`src/rtl/mmio_counter_bridge_pkg.sv`:
```
// Shared types and constants for the MMIO performance-counter window.
// Also used by the counter bank, so keep the base address and count in sync here.
package mmio_counter_bridge_pkg;

  localparam logic [15:0] MMIO_BASE_ADDR    = 16'hFFE0;
  localparam int unsigned MMIO_NUM_COUNTERS = 12;

  typedef logic [3:0] lc3b_counter_idx;

  // Bridge FSM encoding, kept as plain constants for older tools.
  typedef logic [1:0] lc3b_mmio_state;
  localparam lc3b_mmio_state IDLE   = 2'd0;
  localparam lc3b_mmio_state ACCESS = 2'd1;
  localparam lc3b_mmio_state RESP   = 2'd2;

endpackage

```
`src/rtl/mmio_addr_decode.sv`:
```
// Combinational decode of a data access against a 32-byte, 16-entry MMIO window.
// Bit 0 of the byte address is dropped, so the port takes the word address only.
module mmio_addr_decode
  import mmio_counter_bridge_pkg::*;
#(
  parameter logic [15:0] BASE = MMIO_BASE_ADDR,
  parameter int unsigned NUM  = MMIO_NUM_COUNTERS
) (
  input  logic [14:0]     word_address,
  input  logic            read,
  input  logic            write,
  output logic            hit,
  output lc3b_counter_idx idx,
  output logic            valid
);

  localparam logic [4:0] NUM_LIMIT = 5'(NUM);

  assign hit   = (read | write) & (word_address[14:4] == BASE[15:5]);
  assign idx   = word_address[3:0];
  assign valid = ({1'b0, idx} < NUM_LIMIT);

endmodule

```
`src/rtl/mmio_counter_bridge.sv`:
```
// MEM-stage bridge: counter-window accesses go to the counter bank with a
// registered response two cycles later; everything else passes to the D-cache.
module mmio_counter_bridge
  import mmio_counter_bridge_pkg::*;
#(
  parameter logic [15:0] MMIO_BASE    = MMIO_BASE_ADDR,
  parameter int unsigned NUM_COUNTERS = MMIO_NUM_COUNTERS
) (
  input  logic        clk,
  input  logic        reset_n,
  input  logic [15:0] mem_address,
  input  logic        mem_read,
  input  logic        mem_write,
  input  logic [15:0] mem_wdata,
  output logic [15:0] mem_rdata,
  output logic        mem_resp,
  output logic        dcache_read,
  output logic        dcache_write,
  output logic [15:0] dcache_address,
  output logic [15:0] dcache_wdata,
  input  logic [15:0] dcache_rdata,
  input  logic        dcache_resp,
  output logic [3:0]  counter,
  output logic        MMIO_read,
  output logic        MMIO_write,
  input  logic [15:0] counter_out
);

  lc3b_mmio_state  state;
  lc3b_counter_idx idx_reg;
  logic            is_wr_reg;
  logic            valid_reg;
  logic [15:0]     rdata_reg;

  logic            hit;
  lc3b_counter_idx idx;
  logic            valid;

  mmio_addr_decode #(
    .BASE (MMIO_BASE),
    .NUM  (NUM_COUNTERS)
  ) u_decode (
    .word_address (mem_address[15:1]),
    .read         (mem_read),
    .write        (mem_write),
    .hit          (hit),
    .idx          (idx),
    .valid        (valid)
  );

  // Index validity is latched with the index so ACCESS needs no second compare.
  always_ff @(posedge clk) begin
    if (!reset_n) begin
      state     <= IDLE;
      idx_reg   <= '0;
      is_wr_reg <= 1'b0;
      valid_reg <= 1'b0;
      rdata_reg <= '0;
    end else begin
      case (state)
        IDLE: begin
          if (hit) begin
            idx_reg   <= idx;
            is_wr_reg <= mem_write;
            valid_reg <= valid;
            state     <= ACCESS;
          end
        end
        ACCESS: begin
          rdata_reg <= valid_reg ? counter_out : 16'h0000;
          state     <= RESP;
        end
        RESP:    state <= IDLE;
        default: state <= IDLE;
      endcase
    end
  end

  always_comb begin
    dcache_address = mem_address;
    dcache_wdata   = mem_wdata;
    counter        = idx_reg;
    dcache_read    = 1'b0;
    dcache_write   = 1'b0;
    mem_resp       = 1'b0;
    mem_rdata      = 16'h0000;
    MMIO_read      = 1'b0;
    MMIO_write     = 1'b0;
    case (state)
      IDLE: begin
        dcache_read  = mem_read & ~hit;
        dcache_write = mem_write & ~hit;
        mem_resp     = dcache_resp & ~hit;
        mem_rdata    = hit ? 16'h0000 : dcache_rdata;
      end
      ACCESS: begin
        MMIO_write = valid_reg & is_wr_reg;
        MMIO_read  = valid_reg & ~is_wr_reg;
      end
      RESP: begin
        mem_resp  = 1'b1;
        mem_rdata = rdata_reg;
      end
      default: ;
    endcase
  end

endmodule

```
`config.mk`:
```
export PLATFORM = ihp-sg13g2
export DESIGN_NAME = mmio_counter_bridge
export DESIGN_NICKNAME = d
export VERILOG_FILES = /design/src/rtl/mmio_counter_bridge_pkg.sv /design/src/rtl/mmio_addr_decode.sv /design/src/rtl/mmio_counter_bridge.sv
export SDC_FILE = /design/constraint.sdc
export NUM_CORES = 1
export LEC_CHECK = 0
export BUFFER_PORTS_ARGS = -buffer_cell sg13g2_buf_2
export CORE_ASPECT_RATIO = 1.2
export CORE_MARGIN = 20
export CORE_UTILIZATION = 38
export DETAILED_ROUTE_END_ITERATION = 6
export PLACE_DENSITY_LB_ADDON = 0.15
export SETUP_SLACK_MARGIN = 0.05
export SYNTH_ARGS = -nofsm -noshare
export SYNTH_HDL_FRONTEND = slang
export SYNTH_SLANG_ARGS = --single-unit
```
`constraint.sdc`:
```
create_clock -name clk -period 1.3 [get_ports clk]
set_clock_uncertainty 0.2 [all_clocks]
set_input_delay 0.26 -clock clk [delete_from_list [all_inputs] [get_ports clk]]
set_output_delay 0.26 -clock clk [all_outputs]
set_load 0.02 [all_outputs]
```
# --- Word-level counts from Yosys, hierarchy flattened ---
# Cells that the tools add are included.
word_totals:
  wordCells: 31
  out_inout_bits: 57
  reg_bits: 24
  inputBits: 69
op_classes:
  eq_ne: 4
  reduce_logical: 2
  bitwise: 9
  n_lt_le_gt_ge: 1
  mux: 10
ops:
  columns: ["operator", "n"]
  rows:
  - ["16-bit two-way mux", 2]
  - ["16-bit case mux with 2 select lines", 1]
  - ["11-bit == test, second input constant", 1]
  - ["1-bit bitwise AND", 6]
  - ["4-bit < comparator, second input constant", 1]
  - ["1-bit two-way mux", 4]
  - ["2-bit case mux with 2 select lines", 1]
  - ["2-bit by 1-bit == test with 1-bit output, second input constant", 1]
  - ["2-bit == test, second input constant", 1]
  - ["2-bit logical NOT", 1]
  - ["2-bit two-way mux", 1]
  - ["2-bit inequality test, second input constant", 1]
  - ["1-bit NOT", 2]
  - ["1-bit case mux with 2 select lines", 1]
  - ["2-bit AND reduction", 1]
  - ["1-bit bitwise OR", 1]

# --- Longest topological paths before layout ---
# Gate-level depths: netlist (run 1).
depth:
  word_depth: 5
  ltp_mapped: 5
  depth_no_buf: 4

# --- Cells and area by module ---
# A second synthesis (run 1) with hierarchy kept.
hier_totals:
  hier_cells: 194
  hier_area_um2: 2688.3
by_module_without_submodules:
  columns: ["mod", "instances", "area_each_um2", "cells_each"]
  rows:
  - ["mmio_counter_bridge", 1, 2592.2, 184]
  - ["mmio_addr_decode", 1, 96.2, 10]

# --- Least setup slack after synthesis (run 1) ---
# Ideal clock, no wire load.
synth_timing:
  path_type: "input to output"
  start: "in mem_address[7]"
  end: "out mem_rdata[10]"
  slack_ps: -108
  t_arrival_ps: 948
  n_path_buf: 1
  required_ps: 840
  cell_stages: 5
  cell_sequence: "nand4_1 -> nor4_2 -> nor3_2 -> buf_4 -> a21o_1"
synth_via:
  elab_chain_len: 4
synth_rtl:
  columns: ["item", "line_no", "text"]
  rows:
  - ["from (decl)", "mmio_counter_bridge.sv:11", "input logic [15:0] mem_address,"]
  - ["11-bit == test", "mmio_addr_decode.sv:19", "assign hit = (read | write) & (word_address[14:4] == BASE[15:5]);"]
  - ["1-bit bitwise AND", "mmio_addr_decode.sv:19", null]
  - ["16-bit two-way mux", "mmio_counter_bridge.sv:94", "mem_rdata = hit ? 16'h0000 : dcache_rdata;"]
  - ["16-bit case mux with 2 select lines", "mmio_counter_bridge.sv:89", "case (state)"]
  - ["to (decl)", "mmio_counter_bridge.sv:15", "output logic [15:0] mem_rdata,"]
# No other way between the ends.

# --- Worst setup path in the final report (run 1) ---
layout_timing:
  start: "in mem_address[6]"
  end: "out mem_rdata[8]"
# Same word-level chain as after synthesis.

==> reports/results.tsv, run 1 <==
metric	value	unit
Hold WC Path Type	in -> reg	
filler cell count	369	
critical path endpoint category	output pin	
reg2reg start	state[0]	
reg2reg end	rdata_reg[4]	
deepest level of the CTS H-tree	2	
Worst path max stage delay	0.20	ns
cell count after synthesis	186	
busiest grt layer	Metal2	
f_max	652	MHz
Remaining Overflow, GRT	0	
setup ws final	-0.233	ns
GR Util Metal3	0.0933	
Ports	126	
Well Taps	0	
First-pass DRT Iterations	4	
Max-Cap Viols	0	
first-pass GRT wire length	10700	um
Tmin final	1.53	ns
DRC viols	0	
max-fanout violation count	0	
critical path class	in -> out	
clk sinks	24	
CORE AREA	0.00664	mm2
CP Launch Type	input pin	
initial drt markers	61	
TritonCTS clock tree	done	
n_diodes	0	
Hold Violations, Final	0	
Worst-path clk slew	0.05	ns
average wire per standard cell	24.2	um
status	finished with violations	
die width	117	um
Yosys warning count	1	
Register-to-Register Path Depth	6	
Rel. slew slack	0.929	
share of cells above drive strength 1	0.384	
Reg2Reg Setup Slack	0.15	ns
synth top area cells	dfrbpq_1, buf_1, and2_1	
number of nets still failing antenna checks after routing	0	
Die ar.	0.0154	mm2
Synth-to-Final Area Change	48.0	%
Tcrit/Tclk final	1.18	
RSZ-0062 raised after global routing	true	
Leak	193	nW
vias in the first global route	1534	
via count	1443	
fin nets	368	
Post-Place Setup Slack	-0.259	ns
# port buffers	91	
overall power	1.49	mW
final wirelength	7180	um
Yosys top cell by area	dfrbpq_1	
clock root cell	buf_4	
initial core utilization	0.404	
pin count of the biggest net entering global routing	9	
pwr dens	377	mW/mm2
Die H	132	um
CP most frequent cell	buf_8	
CTS max path bufs	2	
# rows	23	
RD Place Congestion	0.593	
register area share after synthesis	0.439	
Mapped Area	0.00268	mm2
CP Cell Sequence	buf_16, nand4_1, nor4_2, nor3_2, buf_8, a21o_1, buf_8	
WP data required	0.84	ns
initial antenna violation count	0	
Synth Register Bits	24	
Peak VDD IR	4.32	mV
Synth cell types	20	
Slew @ Worst Pin	0.178	ns
Worst Setup SP	mem_address[6]	
Max Slew Vio Count	0	
CP Data Arrival Time	1.07	ns
commonest non-fill, non-tap cell in the layout	buf_2	
Setup crit end	mem_rdata[8]	
max FFs per register	16	
Metal4 Usage GRT	0.00154	
CTS Buf Count	5	
WP depth	7	
Post-Synthesis Mean Instance Area	14.4	um2
Metal2 usage	0.167	
most frequent cells in the layout	buf_2, and2_1, buf_1	
final core occ	0.597	
Tot GR Track Use	0.0630	
Synth top area share	0.439	
endpoints failing setup	19	
DP HPWL	6130	um
Crit-path slowest cell	nor4_2	
Worst-Skew Late Latency	0.19	ns
CP top delay family	simple AND/OR/NAND/NOR gates	
Max FO, Critical Path	8	
via/cell ratio	4.86	
Buf/Inv on CP	3	
setup total negative slack	-4.19	ns
failing checks	negative setup slack	
-- routing by layer --
metal | routed length, um | part of all wire
Metal4 | 64 | 0.0089
Metal3 | 2960 | 0.41
Metal5 | 0 | 0
Metal2 | 4160 | 0.58
-- cell usage after synthesis (all sizes together) --
| cell | number |
|---|---|
| nor4 | 1 |
| nor2 | 5 |
| nor3 | 2 |
| a21oi | 18 |
| and2 | 28 |
| tiehi | 1 |
| a21o | 16 |
| nand3b | 1 |
| nand4 | 2 |
| nor2b | 1 |
| dfrbpq | 24 |
| nand2 | 17 |
| inv | 3 |
| buf | 42 |
| nand2b | 1 |
| nand3 | 17 |
| and3 | 1 |
| mux2 | 6 |
-- per-stage QoR --
| step | hold WS (ns) | std cells | area (um2) |
|---|---|---|---|
| 2_1_floorplan | 0.0721 | 209 | 2850 |
| 3_3_place_gp | 0.0827 | 290 | 3620 |
| 3_5_place_dp | 0.0863 | 290 | 3620 |
| 4_1_cts | 0.0455 | 297 | 3840 |
| 5_1_grt | 0.0468 | 297 | 3960 |
| 6_report | 0.0505 | 297 | 3960 |
-- where the power goes --
| part | internal (mW) | total (mW) | switching (mW) |
|---|---|---|---|
| clock | 0.142 | 0.296 | 0.154 |
| sequential | 0.996 | 0.996 | 0.0000353 |
| combinational | 0.113 | 0.203 | 0.0898 |
-- area by class of cell --
cell class	count	area, um2	share of cell area
repair buffers	125	1350	0.340
flip-flops and latches	24	1180	0.298
multi-input cells	116	1170	0.295
tie cells	24	174	0.0440
clock buffers	5	72.6	0.0183
inverters	3	18.1	0.00458
-- worst min-delay path by stage --
stage                   start             to  slack (ns)  depth (start not counted)
2_1_floorplan    rdata_reg[0]   rdata_reg[0]        0.07                          2
3_3_place_gp     rdata_reg[5]   rdata_reg[5]        0.08                          2
3_5_place_dp    rdata_reg[12]  rdata_reg[12]        0.09                          2
4_1_cts        counter_out[5]   rdata_reg[5]        0.05                          3
5_1_grt        counter_out[5]   rdata_reg[5]        0.05                          3
6_report       counter_out[5]   rdata_reg[5]        0.05                          3
-- worst register-to-register path: cells and delay by family (launching register included) --
family          cells  stage delay (ns)
compound gates      1             0.11
flops               1             0.21
simple gates        2             0.21
buf+inv             3             0.31
-- timing repair --
item | CTS | global route
endpoints found under the setup margin | 27 | 35
gates resized for setup | 13 | 12
pin swaps | 2 | 4
hold buffers | 0 | 0
setup buffers | 2 | 0
-- kinds of logic after synthesis --
kind of cell / count (synthesis) / synth area share
AO/OA/AOI/OAI: 34 / 0.137
AND/OR/NAND/NOR: 76 / 0.255
flip-flops: 24 / 0.439
multiplexers: 6 / 0.0407
buffers and inverters: 45 / 0.125
other: 1 / 0.00271
(Power assumes the default switching activity.)
==> run 2, diff against run 1 <==
--- a/config.mk
+++ b/config.mk
@@ -9,9 +9,11 @@
 export CORE_ASPECT_RATIO = 1.2
 export CORE_MARGIN = 20
 export CORE_UTILIZATION = 38
+export CTS_CLUSTER_DIAMETER = 200
 export DETAILED_ROUTE_END_ITERATION = 6
 export PLACE_DENSITY_LB_ADDON = 0.15
 export SETUP_SLACK_MARGIN = 0.05
 export SYNTH_ARGS = -nofsm -noshare
 export SYNTH_HDL_FRONTEND = slang
+export SYNTH_HIERARCHICAL = 1
 export SYNTH_SLANG_ARGS = --single-unit
==> reports/results.tsv, run 2 <==
metric	value	unit	change
share of cells above drive strength 1	0.400		+0.0162
first-pass GRT wire length	10800	um	+1.1%
Synth top area share	0.437		-0.00168
Slew @ Worst Pin	0.180	ns	+0.00169 ns
average wire per standard cell	23.7	um	-2.0%
Synth top cells by count	buf_1, dfrbpq_1, nor2_1		
Finished Cell Area	0.00413	mm2	+4.3%
DP HPWL	5930	um	-3.3%
count leader, synth	buf_1		
CORE AREA	0.00664	mm2	unchanged
Tcrit/Tclk final	1.20		+0.0164
CP top delay family	simple AND/OR/NAND/NOR gates		
most frequent cells in the layout	buf_2, buf_1, tiehi		
pwr dens	367	mW/mm2	-2.7%
Die H	132	um	+0.14%
Worst path max stage delay	0.19	ns	about the same
CP most frequent cell	buf_8		
Well Taps	0		unchanged
CTS Buf Count	5		unchanged
die width	117	um	+0.13%
Max FO, Critical Path	8		unchanged
cell count after synthesis	194		+4.3%
Remaining Overflow, GRT	0		unchanged
fin nets	381		+3.5%
Worst-Skew Late Latency	0.19	ns	about the same
initial drt markers	69		+13%
Die ar.	0.0154	mm2	+0.28%
status	finished with violations		
Yosys top cell by area	dfrbpq_1		
critical path endpoint category	output pin		
CTS max path bufs	2		unchanged
failing checks	negative setup slack		
RD Place Congestion	0.592		about the same
setup total negative slack	-4.51	ns	-0.315 ns
f_max	643	MHz	-1.4%
number of nets still failing antenna checks after routing	0		unchanged
Tmin final	1.55	ns	+0.0213 ns
initial antenna violation count	0		unchanged
Ports	126		unchanged
Hold WC Path Type	in -> reg		
final hold slack	0.0480	ns	-0.00250 ns
Synth-to-Final Area Change	53.6	%	
RSZ-0062 raised after global routing	true		
Synth cell types	22		+10%
placed insts	295		+1.7%
register area share after synthesis	0.437		-0.00168
Mapped Area	0.00269	mm2	+0.41%
Yosys warning count	4		+3
CP Data Arrival Time	1.09	ns	+0.02 ns
Worst-path clk slew	0.05	ns	about the same
synth top area cells	dfrbpq_1, buf_1, a22oi_1		
max FFs per register	16		unchanged
max-fanout violation count	0		unchanged
Synth Flop Type	dfrbpq_1		
# port buffers	91		unchanged
clk sinks	24		unchanged
First-pass DRT Iterations	4		unchanged
commonest non-fill, non-tap cell in the layout	buf_2		
Max Slew Vio Count	0		unchanged
initial core utilization	0.405		+0.00164
placed cell area	0.00362	mm2	+0.10%
clock root cell	buf_4		
deepest level of the CTS H-tree	2		unchanged
CP Launch Type	input pin		
setup ws final	-0.254	ns	-0.0213 ns
TritonCTS clock tree	done		
Post-Synthesis Mean Instance Area	13.9	um2	-3.7%
Buf/Inv on CP	3		unchanged
Leak	185	nW	-4.0%
n_diodes	0		unchanged
via/cell ratio	4.99		+2.6%
# rows	23		unchanged
critical path class	in -> out		
Hold Violations, Final	0		unchanged
vias in the first global route	1634		+6.5%
via count	1546		+7.1%
final wirelength	7350	um	+2.3%
WP data required	0.84	ns	about the same
Post-Layout Cell Count	310		+4.4%
Tot GR Track Use	0.0631		+0.000130
CP Cell Sequence	buf_8, nand4_1, nor4_2, nor2_2, buf_8, a22oi_1, nor2_1, buf_2		
Rel. slew slack	0.928		about the same
Crit-path slowest cell	nor4_2		
endpoints failing setup	25		+6
Max-Cap Viols	0		unchanged
DRC viols	0		unchanged
Synth Register Bits	24		unchanged
Peak VDD IR	7.32	mV	+69%
pin count of the biggest net entering global routing	9		unchanged
Post-Place Setup Slack	-0.296	ns	-0.0372 ns
run 2: power by group:
| part | internal (mW) | total [mW] | switching [mW] |
|---|---|---|---|
| combinational | 0.126 | 0.223 | 0.0976 |
| clock | 0.142 | 0.297 | 0.155 |
| sequential | 0.996 | 0.996 | 0.0000384 |
run 2: layout make-up:
type / count / area, um2
fill: 359 / 2500
multi-input combinational: 116 / 1160
clock buffer: 5 / 72.6
timing repair buffer: 136 / 1510
tie: 24 / 174
inverter: 5 / 32.7
sequential: 24 / 1180
run 2: final timing paths:
check,from,endpoint,slack [ns],cells after the start
setup / recovery,mem_address[10],mem_rdata[7],-0.25,8
hold / removal,counter_out[6],rdata_reg[6],0.05,3
setup reg to reg,state[0],rdata_reg[8],0.14,5
hold reg to reg,rdata_reg[3],rdata_reg[3],0.10,2
run 2: through the flow:
stage | util | power (mW)
2_1_floorplan | - | 1.12
3_3_place_gp | 0.546 | 1.18
3_5_place_dp | 0.546 | 1.19
4_1_cts | 0.595 | 1.51
6_report | 0.623 | 1.52
5_1_grt | 0.623 | 1.56
run 2: routing by layer:
| metal | track usage | vias to the layer above | wire (um) |
|---|---|---|---|
| Metal1 | - | 850 | - |
| Metal2 | 0.164 | 675 | 4080 |
| Metal3 | 0.0971 | 21 | 3140 |
| Metal4 | 0 | 0 | 127 |
| Metal5 | 0 | - | 0 |
run 2: repair_timing:
| item | 4_1_cts | 5_1_grt |
|---|---|---|
| setup buffers | 6 | 4 |
| pin swaps | 9 | 8 |
| gates resized for setup | 20 | 15 |
| cloned | 0 | 0 |
| hold buffers | 0 | 0 |
| setup endpoints to repair | 28 | 29 |
run 2: cells by family after synthesis:
kind of cell / after synthesis / synth area share
simple gates: 77 / 0.248
buf+inv: 53 / 0.150
compound gates: 33 / 0.122
flops: 24 / 0.437
mux: 6 / 0.0405
other cells: 1 / 0.00270
run 2: worst register-to-register path, stage by stage (launching register included):
cell,delay [ns]
dfrbpq_2,0.22
nor2b_2,0.12
buf_1,0.13
buf_2,0.15
nand3_1,0.10
a21oi_1,0.10
